[src/rtl/game_pkg.sv]
// Shared state encodings and sizing helpers for the per-frame game controller.
package game_pkg;

    typedef enum logic [1:0] {
        TITLE = 2'd0,
        PLAY  = 2'd1,
        OVER  = 2'd2
    } game_state_t;

    typedef enum logic [1:0] {
        IDLE  = 2'd0,
        ISSUE = 2'd1,
        WAIT  = 2'd2,
        EVAL  = 2'd3
    } seq_state_t;

    localparam int DEF_N_STAGES    = 3;
    localparam int DEF_TIMEOUT     = 4096;
    localparam int DEF_OVER_FRAMES = 120;
    localparam int DEF_FRAME_CNT_W = 16;

    // Counter/index width that never collapses to zero bits.
    function automatic int clog2_min1(input int n);
        return (n > 1) ? $clog2(n) : 1;
    endfunction

endpackage

[src/rtl/edge_detect.sv]
// One-register edge detector: flags a rising (RISING=1) or falling (RISING=0)
// transition of d in the cycle the new level is present.
module edge_detect #(
    parameter bit RISING = 1'b1
) (
    input  logic clk,
    input  logic rst,
    input  logic d,
    output logic det
);

    logic d_reg;

    always_ff @(posedge clk) begin
        if (!rst) begin
            d_reg <= 1'b0;
        end else begin
            d_reg <= d;
        end
    end

    assign det = RISING ? (d & ~d_reg) : (d_reg & ~d);

endmodule

[src/rtl/frame_scheduler.sv]
// Per-frame controller: one ordered start/done pass over the update units per
// vertical sync while playing, plus the TITLE/PLAY/OVER game state.
module frame_scheduler
    import game_pkg::*;
#(
    parameter int N_STAGES    = DEF_N_STAGES,
    parameter int TIMEOUT     = DEF_TIMEOUT,
    parameter int OVER_FRAMES = DEF_OVER_FRAMES,
    parameter int FRAME_CNT_W = DEF_FRAME_CNT_W
) (
    input  logic                   clk,
    input  logic                   rst,
    input  logic                   switch_frame,
    input  logic                   button_start,
    input  logic                   clear_err,
    input  logic                   game_over,
    input  logic [N_STAGES-1:0]    stage_done,
    output logic [N_STAGES-1:0]    stage_start,
    output logic                   new_game,
    output logic [1:0]             game_state,
    output logic                   busy,
    output logic [FRAME_CNT_W-1:0] frame_cnt,
    output logic                   overrun,
    output logic                   timeout_err
);

    localparam int IDX_W = clog2_min1(N_STAGES);
    localparam int TO_W  = clog2_min1(TIMEOUT);
    localparam int OV_W  = clog2_min1(OVER_FRAMES);

    localparam logic [IDX_W-1:0] IDX_LAST = IDX_W'(N_STAGES - 1);
    localparam logic [TO_W-1:0]  TO_LAST  = TO_W'(TIMEOUT - 1);
    localparam logic [OV_W-1:0]  OV_LAST  = OV_W'(OVER_FRAMES - 1);

    logic tick;
    logic press;

    game_state_t             game_state_reg;
    seq_state_t              seq_state_reg;
    logic [IDX_W-1:0]        idx_reg;
    logic [TO_W-1:0]         to_cnt_reg;
    logic [OV_W-1:0]         over_cnt_reg;
    logic [N_STAGES-1:0]     stage_start_reg;
    logic                    new_game_reg;
    logic                    busy_reg;
    logic [FRAME_CNT_W-1:0]  frame_cnt_reg;
    logic                    overrun_reg;
    logic                    timeout_err_reg;

    edge_detect #(.RISING(1'b0)) u_vsync_edge (
        .clk (clk),
        .rst (rst),
        .d   (switch_frame),
        .det (tick)
    );

    edge_detect #(.RISING(1'b1)) u_button_edge (
        .clk (clk),
        .rst (rst),
        .d   (button_start),
        .det (press)
    );

    always_ff @(posedge clk) begin
        if (!rst) begin
            game_state_reg  <= TITLE;
            seq_state_reg   <= IDLE;
            idx_reg         <= '0;
            to_cnt_reg      <= '0;
            over_cnt_reg    <= '0;
            stage_start_reg <= '0;
            new_game_reg    <= 1'b0;
            busy_reg        <= 1'b0;
            frame_cnt_reg   <= '0;
            overrun_reg     <= 1'b0;
            timeout_err_reg <= 1'b0;
        end else begin
            stage_start_reg <= '0;
            new_game_reg    <= 1'b0;

            if (tick) begin
                frame_cnt_reg <= frame_cnt_reg + FRAME_CNT_W'(1);
            end

            // Clear first so a same-cycle set below takes priority.
            if (clear_err) begin
                overrun_reg     <= 1'b0;
                timeout_err_reg <= 1'b0;
            end
            if (tick && busy_reg) begin
                overrun_reg <= 1'b1;
            end

            case (game_state_reg)
                TITLE: begin
                    if (press) begin
                        game_state_reg <= PLAY;
                        new_game_reg   <= 1'b1;
                    end
                end
                OVER: begin
                    if (tick) begin
                        if (over_cnt_reg == OV_LAST) begin
                            game_state_reg <= TITLE;
                            over_cnt_reg   <= '0;
                        end else begin
                            over_cnt_reg <= over_cnt_reg + OV_W'(1);
                        end
                    end
                end
                default: ;
            endcase

            // The sequencer only leaves IDLE in PLAY, and PLAY is only left from EVAL.
            case (seq_state_reg)
                IDLE: begin
                    if (tick && game_state_reg == PLAY) begin
                        seq_state_reg      <= ISSUE;
                        idx_reg            <= '0;
                        stage_start_reg[0] <= 1'b1;
                        busy_reg           <= 1'b1;
                    end
                end
                ISSUE: begin
                    seq_state_reg <= WAIT;
                    to_cnt_reg    <= '0;
                end
                WAIT: begin
                    if (stage_done[idx_reg] || to_cnt_reg == TO_LAST) begin
                        if (!stage_done[idx_reg]) begin
                            timeout_err_reg <= 1'b1;
                        end
                        if (idx_reg == IDX_LAST) begin
                            seq_state_reg <= EVAL;
                        end else begin
                            seq_state_reg                       <= ISSUE;
                            idx_reg                             <= idx_reg + IDX_W'(1);
                            stage_start_reg[idx_reg + IDX_W'(1)] <= 1'b1;
                        end
                    end else begin
                        to_cnt_reg <= to_cnt_reg + TO_W'(1);
                    end
                end
                EVAL: begin
                    if (game_over) begin
                        game_state_reg <= OVER;
                        over_cnt_reg   <= '0;
                    end
                    seq_state_reg <= IDLE;
                    busy_reg      <= 1'b0;
                end
                default: seq_state_reg <= IDLE;
            endcase
        end
    end

    assign stage_start = stage_start_reg;
    assign new_game    = new_game_reg;
    assign game_state  = game_state_reg;
    assign busy        = busy_reg;
    assign frame_cnt   = frame_cnt_reg;
    assign overrun     = overrun_reg;
    assign timeout_err = timeout_err_reg;

endmodule
[config.mk]
export PLATFORM = ihp-sg13g2
export DESIGN_NAME = frame_scheduler
export DESIGN_NICKNAME = d
export VERILOG_FILES = /design/src/rtl/game_pkg.sv /design/src/rtl/edge_detect.sv /design/src/rtl/frame_scheduler.sv
export SDC_FILE = /design/constraint.sdc
export NUM_CORES = 1
export LEC_CHECK = 0
export BUFFER_PORTS_ARGS = -buffer_cell sg13g2_buf_2
export CORE_ASPECT_RATIO = 1.2
export CORE_MARGIN = 20
export CORE_UTILIZATION = 55
export CTS_BUF_LIST = sg13g2_buf_8
export DETAILED_ROUTE_END_ITERATION = 10
export PLACE_DENSITY_LB_ADDON = 0.3
export SLEW_MARGIN = 20
export SYNTH_ARGS = -nofsm -noshare
export SYNTH_HDL_FRONTEND = slang
export SYNTH_HIERARCHICAL = 1
export SYNTH_SLANG_ARGS = --single-unit
[constraint.sdc]
create_clock -name clk -period 1.9 [get_ports clk]
set_clock_uncertainty 0.15 [all_clocks]
set_input_delay 0.38 -clock clk [delete_from_list [all_inputs] [get_ports clk]]
set_output_delay 0.38 -clock clk [all_outputs]
set_load 0.005 [all_outputs]
==> impl_metrics.env, run 1 <==
export IMPL_final_cells=377
export IMPL_place_gp_congestion=0.505
export IMPL_largest_register_ff_count=16
export IMPL_route_detailed_wl_per_inst_um=20.2
export IMPL_dpl_cell_count=362
export IMPL_dp_slack_ns=0.279
export IMPL_antenna_cells_inserted=0
export IMPL_layout_drive_gt1_share=0.133
export IMPL_die_h_um=141
export IMPL_grt_antenna_before_repair=0
export IMPL_critical_path_endpoint_type="register"
export IMPL_ctsLongestPathBuffers=2
export IMPL_areaGrowthSynthToFinish_pct=17.9
export IMPL_max_slew_vio_count=0
export IMPL_timing_rr_start="to_cnt_reg[10]"
export IMPL_tritoncts_num_buffers=9
export IMPL_p_leak_nw=191
export IMPL_totalNegativeSetupSlack_ns=0
export IMPL_grt_max_degree=9
export IMPL_finalWorstSetupSlack_ns=0.330
export IMPL_post_synth_top_count_cell="dfrbpq_1"
export IMPL_ctsHoldBuffers=0
export IMPL_grt_pass1_wl_um=12300
export IMPL_cell_area_after_placement_um2=5260
export IMPL_worst_slew_pin_slew_ns=0.350
export IMPL_synth_top_cells_by_count="dfrbpq_1 (50), nor2_1 (38), inv_1 (21), nand2_1 (17)"
export IMPL_total_standard_cell_area_after_synthesis_um2=4670
export IMPL_stdcell_area_um2=5510
export IMPL_p_total_mw=2.11
export IMPL_cts_setup_buffers=0
export IMPL_dp_final_hpwl_um=5990
export IMPL_via_per_inst=5.60
export IMPL_avgSynthCellArea_um2=16.7
export IMPL_fanout_violations=0
export IMPL_finalCriticalPeriod_ns=1.57
export IMPL_route_detailed_drc=0
export IMPL_max_freq_mhz=637
export IMPL_min_period_over_period=0.826
export IMPL_slew_headroom=0.860
export IMPL_worstSetupStartpointType="register"
export IMPL_worst_setup_hold_path_clk_slew_ns=0.03
export IMPL_synth_seq_cells=50
export IMPL_worst_hold_path_endpoint="overrun"
export IMPL_worst_r2r_endpoint="to_cnt_reg[10]"
export IMPL_cts_num_sinks=50
export IMPL_drt_pre_antenna_iters=4
export IMPL_yosys_most_used_dff="dfrbpq_1"
export IMPL_vdd_ir_drop_worst_mv=2.22
export IMPL_tapCellCount=0
export IMPL_yosys_area_top_type="dfrbpq_1"
export IMPL_route_antenna_remaining_nets=0
export IMPL_floorplan_initialDensity=0.569
export IMPL_clk_latency_ns=0.17
export IMPL_postSynthCellCount=280
export IMPL_number_of_vias_in_the_routed_layout=2110
export IMPL_tritoncts="built"
export IMPL_drt_initial_drc_count=150
export IMPL_max_cap_viol=0
export IMPL_globalRoute_totalOverflow=0
export IMPL_crit_arrival_ns=1.46
export IMPL_synthDominantCellAreaShare=0.524
export IMPL_worstHoldPathCells=2
export IMPL_grt_use_total=0.0624
export IMPL_rsz0062_at_grt="false"
export IMPL_number_of_hold_violations_in_the_final_report=0
export IMPL_via_count_of_the_first_global_routing_pass=2001
export IMPL_cts_root_buffer="buf_8"
export IMPL_hold_slack_ns=0.155
export IMPL_io_buffers=33
export IMPL_ff2ff_path_depth=6
export IMPL_cts_repair_resized=0
export IMPL_yosysUniqueCellTypes=34
export IMPL_critical_path_required_ns=1.79
export IMPL_power_density_nw_per_um2=383
export IMPL_worstHoldStart="overrun"
export IMPL_num_nets_final=382
export IMPL_synthesis_yosys_warnings=5
export IMPL_core_area_um2=8210
export IMPL_die_w_um=124
export IMPL_io_pins=34
export IMPL_floorplan_die_area_um2=17500
export IMPL_placement_rows=26
export IMPL_synth_yosys_seq_area_share=0.524
export IMPL_worstSetupPathType="reg2reg"
export IMPL_setup_viol=0
export IMPL_status="finished, final reports clean"
export IMPL_rrSetupSlack_ns=0.33
export IMPL_final_core_util=0.671
export IMPL_hold_path_class="reg2reg"
export IMPL_drt_total_wl_um=7630
export IMPL_worstPathMaxFanout=8
export IMPL_cts_h_tree_depth=3
export IMPL_synth_area_leaders="dfrbpq_1 (52%), nor2_1 (5.9%), nand4_1 (3.5%), xnor2_1 (3.4%), a21oi_1 (2.9%)"
-- final cells by class --
cell class | instances | area [um^2]
timing repair buffer | 47 | 401
sequential | 50 | 2450
tie | 50 | 363
fill | 423 | 2700
clock inverter | 6 | 32.7
multi-input combinational | 194 | 1930
inverter | 21 | 114
clock buffer | 9 | 212
-- cells in the final DEF, fill, tap and decap left out, types with 2 or more instances in the layout --
cell type,count
tiehi,50
a21oi_1,15
nor4_1,3
mux2_1,2
xor2_1,8
a221oi_1,8
buf_8,9
nand2_1,17
dfrbpq_1,50
nand2_2,2
nor2b_2,2
a22oi_1,2
nand3_1,13
inv_1,27
and2_1,14
nand2b_1,2
buf_2,33
xnor2_1,11
nand4_1,15
buf_1,14
nor2_1,38
nor2b_1,6
and3_1,4
and4_1,3
o21ai_1,10
nor3_1,12
-- worst max-delay path by stage --
stage / startpoint / to
2_1_floorplan: switch_frame / frame_cnt[13]
3_3_place_gp: stage_done[0] / to_cnt_reg[0]
3_5_place_dp: stage_done[1] / to_cnt_reg[2]
4_1_cts: to_cnt_reg[10] / to_cnt_reg[10]
5_1_grt: to_cnt_reg[10] / to_cnt_reg[10]
6_report: to_cnt_reg[10] / to_cnt_reg[10]
-- per-layer routing --
metal,wire length [um],part of all wire,GRT usage
Metal2,4290,0.56,0.173
Metal3,3040,0.40,0.0885
Metal4,303,0.040,0
Metal5,0,0,0
-- cell families (layout without fill, tap and decap cells) --
group / count (synthesis) / after routing / synth area share
muxes: 3 / 3 / 0.0120
other: 3 / 50 / 0.00466
AOI/OAI and AO/OA: 37 / 37 / 0.0839
xor gates and xnor gates: 19 / 19 / 0.0590
buffers and inverters: 33 / 83 / 0.0571
DFF: 50 / 50 / 0.524
and+or+nand+nor: 135 / 135 / 0.259
-- power by group --
group	total [mW]	switching, mW	internal [mW]
Sequential	1.44	0.00452	1.43
Combinational	0.0518	0.0351	0.0166
Clock	0.619	0.261	0.358
Total	2.11	0.300	1.81
-- critical path, stage by stage (launching register included) --
cell,delay (ns)
dfrbpq_1,0.24
and4_1,0.19
nand4_1,0.32
and2_2,0.24
buf_1,0.14
nand4_1,0.07
nand4_1,0.08
Power figures use the tool's default switching activity.
==> inputs of run 2 (changes only) <==
Clock period 1.9 ns to 1.6 ns, I/O delays scaled along.
==> run 2 against run 1 <==
  * Via count rose by 2.5%
  * Worst hold slack got worse by 0.0032 ns
  * Non-clock buffer count grew 5
  * Largest cell class unchanged
  * Die area is the same
  * Critical endpoint is now idx_reg[0]
  * Flip-flop and latch count did not move
  * Sequential power increased by 19%
  * Highest routed layer unchanged
==> impl_metrics.env, run 2 (synthesis gave the netlist of run 1 again) <==
export IMPL_core_area_um2=8210
export IMPL_grt_antenna_before_repair=0
export IMPL_dpl_cell_count=367
export IMPL_cts_setup_buffers=0
export IMPL_critical_path_endpoint_type="register"
export IMPL_areaGrowthSynthToFinish_pct=18.7
export IMPL_grt_use_total=0.0643
export IMPL_reg_area_um2=2450
export IMPL_power_density_nw_per_um2=451
export IMPL_final_core_util=0.676
export IMPL_multi_input_area_um2=1930
export IMPL_tapCellCount=0
export IMPL_globalRoute_totalOverflow=0
export IMPL_floorplan_die_area_um2=17500
export IMPL_io_buffers=33
export IMPL_clk_latency_ns=0.17
export IMPL_cts_repair_resized=0
export IMPL_via_count_of_the_first_global_routing_pass=2040
export IMPL_nFillCells=420
export IMPL_cts_root_buffer="buf_8"
export IMPL_cts_h_tree_depth=3
export IMPL_num_nets_final=387
export IMPL_worstSetupStartpointType="register"
export IMPL_worstPathMaxFanout=7
export IMPL_slew_headroom=0.905
export IMPL_status="finished, final reports clean"
export IMPL_number_of_hold_violations_in_the_final_report=0
export IMPL_route_detailed_drc=0
export IMPL_cts_num_sinks=50
export IMPL_vdd_ir_drop_worst_mv=5.82
export IMPL_finalCriticalPeriod_ns=1.44
export IMPL_final_cells=382
export IMPL_worst_slew_pin_slew_ns=0.238
export IMPL_ctsLongestPathBuffers=2
export IMPL_dp_final_hpwl_um=6220
export IMPL_worstSetupPathType="reg2reg"
export IMPL_critical_path_required_ns=1.51
export IMPL_min_period_over_period=0.900
export IMPL_io_pins=34
export IMPL_antenna_cells_inserted=0
export IMPL_max_cap_viol=0
export IMPL_ctsHoldBuffers=0
export IMPL_die_w_um=124
export IMPL_drt_pre_antenna_iters=4
export IMPL_p_leak_nw=189
export IMPL_fanout_violations=0
export IMPL_grt_pass1_wl_um=12600
export IMPL_route_antenna_remaining_nets=0
export IMPL_via_per_inst=5.66
export IMPL_placement_rows=26
export IMPL_max_slew_vio_count=0
export IMPL_rsz0062_at_grt="false"
export IMPL_floorplan_initialDensity=0.569
export IMPL_tritoncts="built"
export IMPL_setup_viol=0
export IMPL_most_frequent_cells_in_the_layout="dfrbpq_1 (50), tiehi (50), nor2_1 (38)"
export IMPL_largest_register_ff_count=16
export IMPL_max_freq_mhz=694
export IMPL_totalNegativeSetupSlack_ns=0
export IMPL_layout_drive_gt1_share=0.136
export IMPL_drt_total_wl_um=7870
export IMPL_place_gp_congestion=0.513
export IMPL_drt_initial_drc_count=121
export IMPL_route_detailed_wl_per_inst_um=20.6
export IMPL_worst_setup_hold_path_clk_slew_ns=0.03
export IMPL_crit_arrival_ns=1.35
export IMPL_die_h_um=141
export IMPL_grt_max_degree=9
export IMPL_tritoncts_num_buffers=9
export IMPL_hold_path_class="in2reg"
export IMPL_number_of_vias_in_the_routed_layout=2163
run 2: where the power goes:
group | internal [mW] | total [mW] | switching [mW]
clock | 0.425 | 0.733 | 0.308
combinational | 0.0203 | 0.0630 | 0.0426
sequential | 1.70 | 1.71 | 0.00493
total | 2.15 | 2.50 | 0.355
run 2: final timing paths:
check / from / endpoint / slack, ns / cells after the start
max reg2reg: idx_reg[0] / idx_reg[0] / 0.16 / 7
max: idx_reg[0] / idx_reg[0] / 0.16 / 7
min: button_start / u_button_edge/d_reg / 0.15 / 2
min reg2reg: to_cnt_reg[2] / to_cnt_reg[2] / 0.15 / 2
run 2: critical path, cell delays in order, from the launching register on:
cell	delay, ns
dfrbpq_1	0.20
buf_1	0.14
nor2b_1	0.07
a221oi_1	0.19
buf_2	0.18
a21oi_2	0.13
nand2_1	0.09
mux2_1	0.17
run 2: final cells by class:
cell class | instances | share of cell area
Clock buffer | 9 | 0.0383
Timing Repair Buffer | 52 | 0.0795
Tie cell | 50 | 0.0654
Multi-Input combinational cell | 194 | 0.349
Clock inverter | 6 | 0.00589
Sequential cell | 50 | 0.442
Inverter | 21 | 0.0206
run 2: per-stage QoR:
step           power [mW]  area, um^2  setup slack, ns  hold slack, ns
3_3_place_gp         1.78        5300           0.0737           0.141
5_1_grt              2.57        5550           0.0617           0.148
3_5_place_dp         1.78        5300           0.0675           0.145
4_1_cts              2.52        5550            0.170           0.145
2_1_floorplan        1.76        5010            0.130           0.123
6_report             2.50        5550            0.160           0.152
run 2: per-layer routing:
metal   wire length [um]  global-route usage  up-vias
Metal1                 -                   -     1150
Metal2              4420               0.185      944
Metal3              3050              0.0861       69
Metal4               390                   0        0
Metal5                 0                   0        -
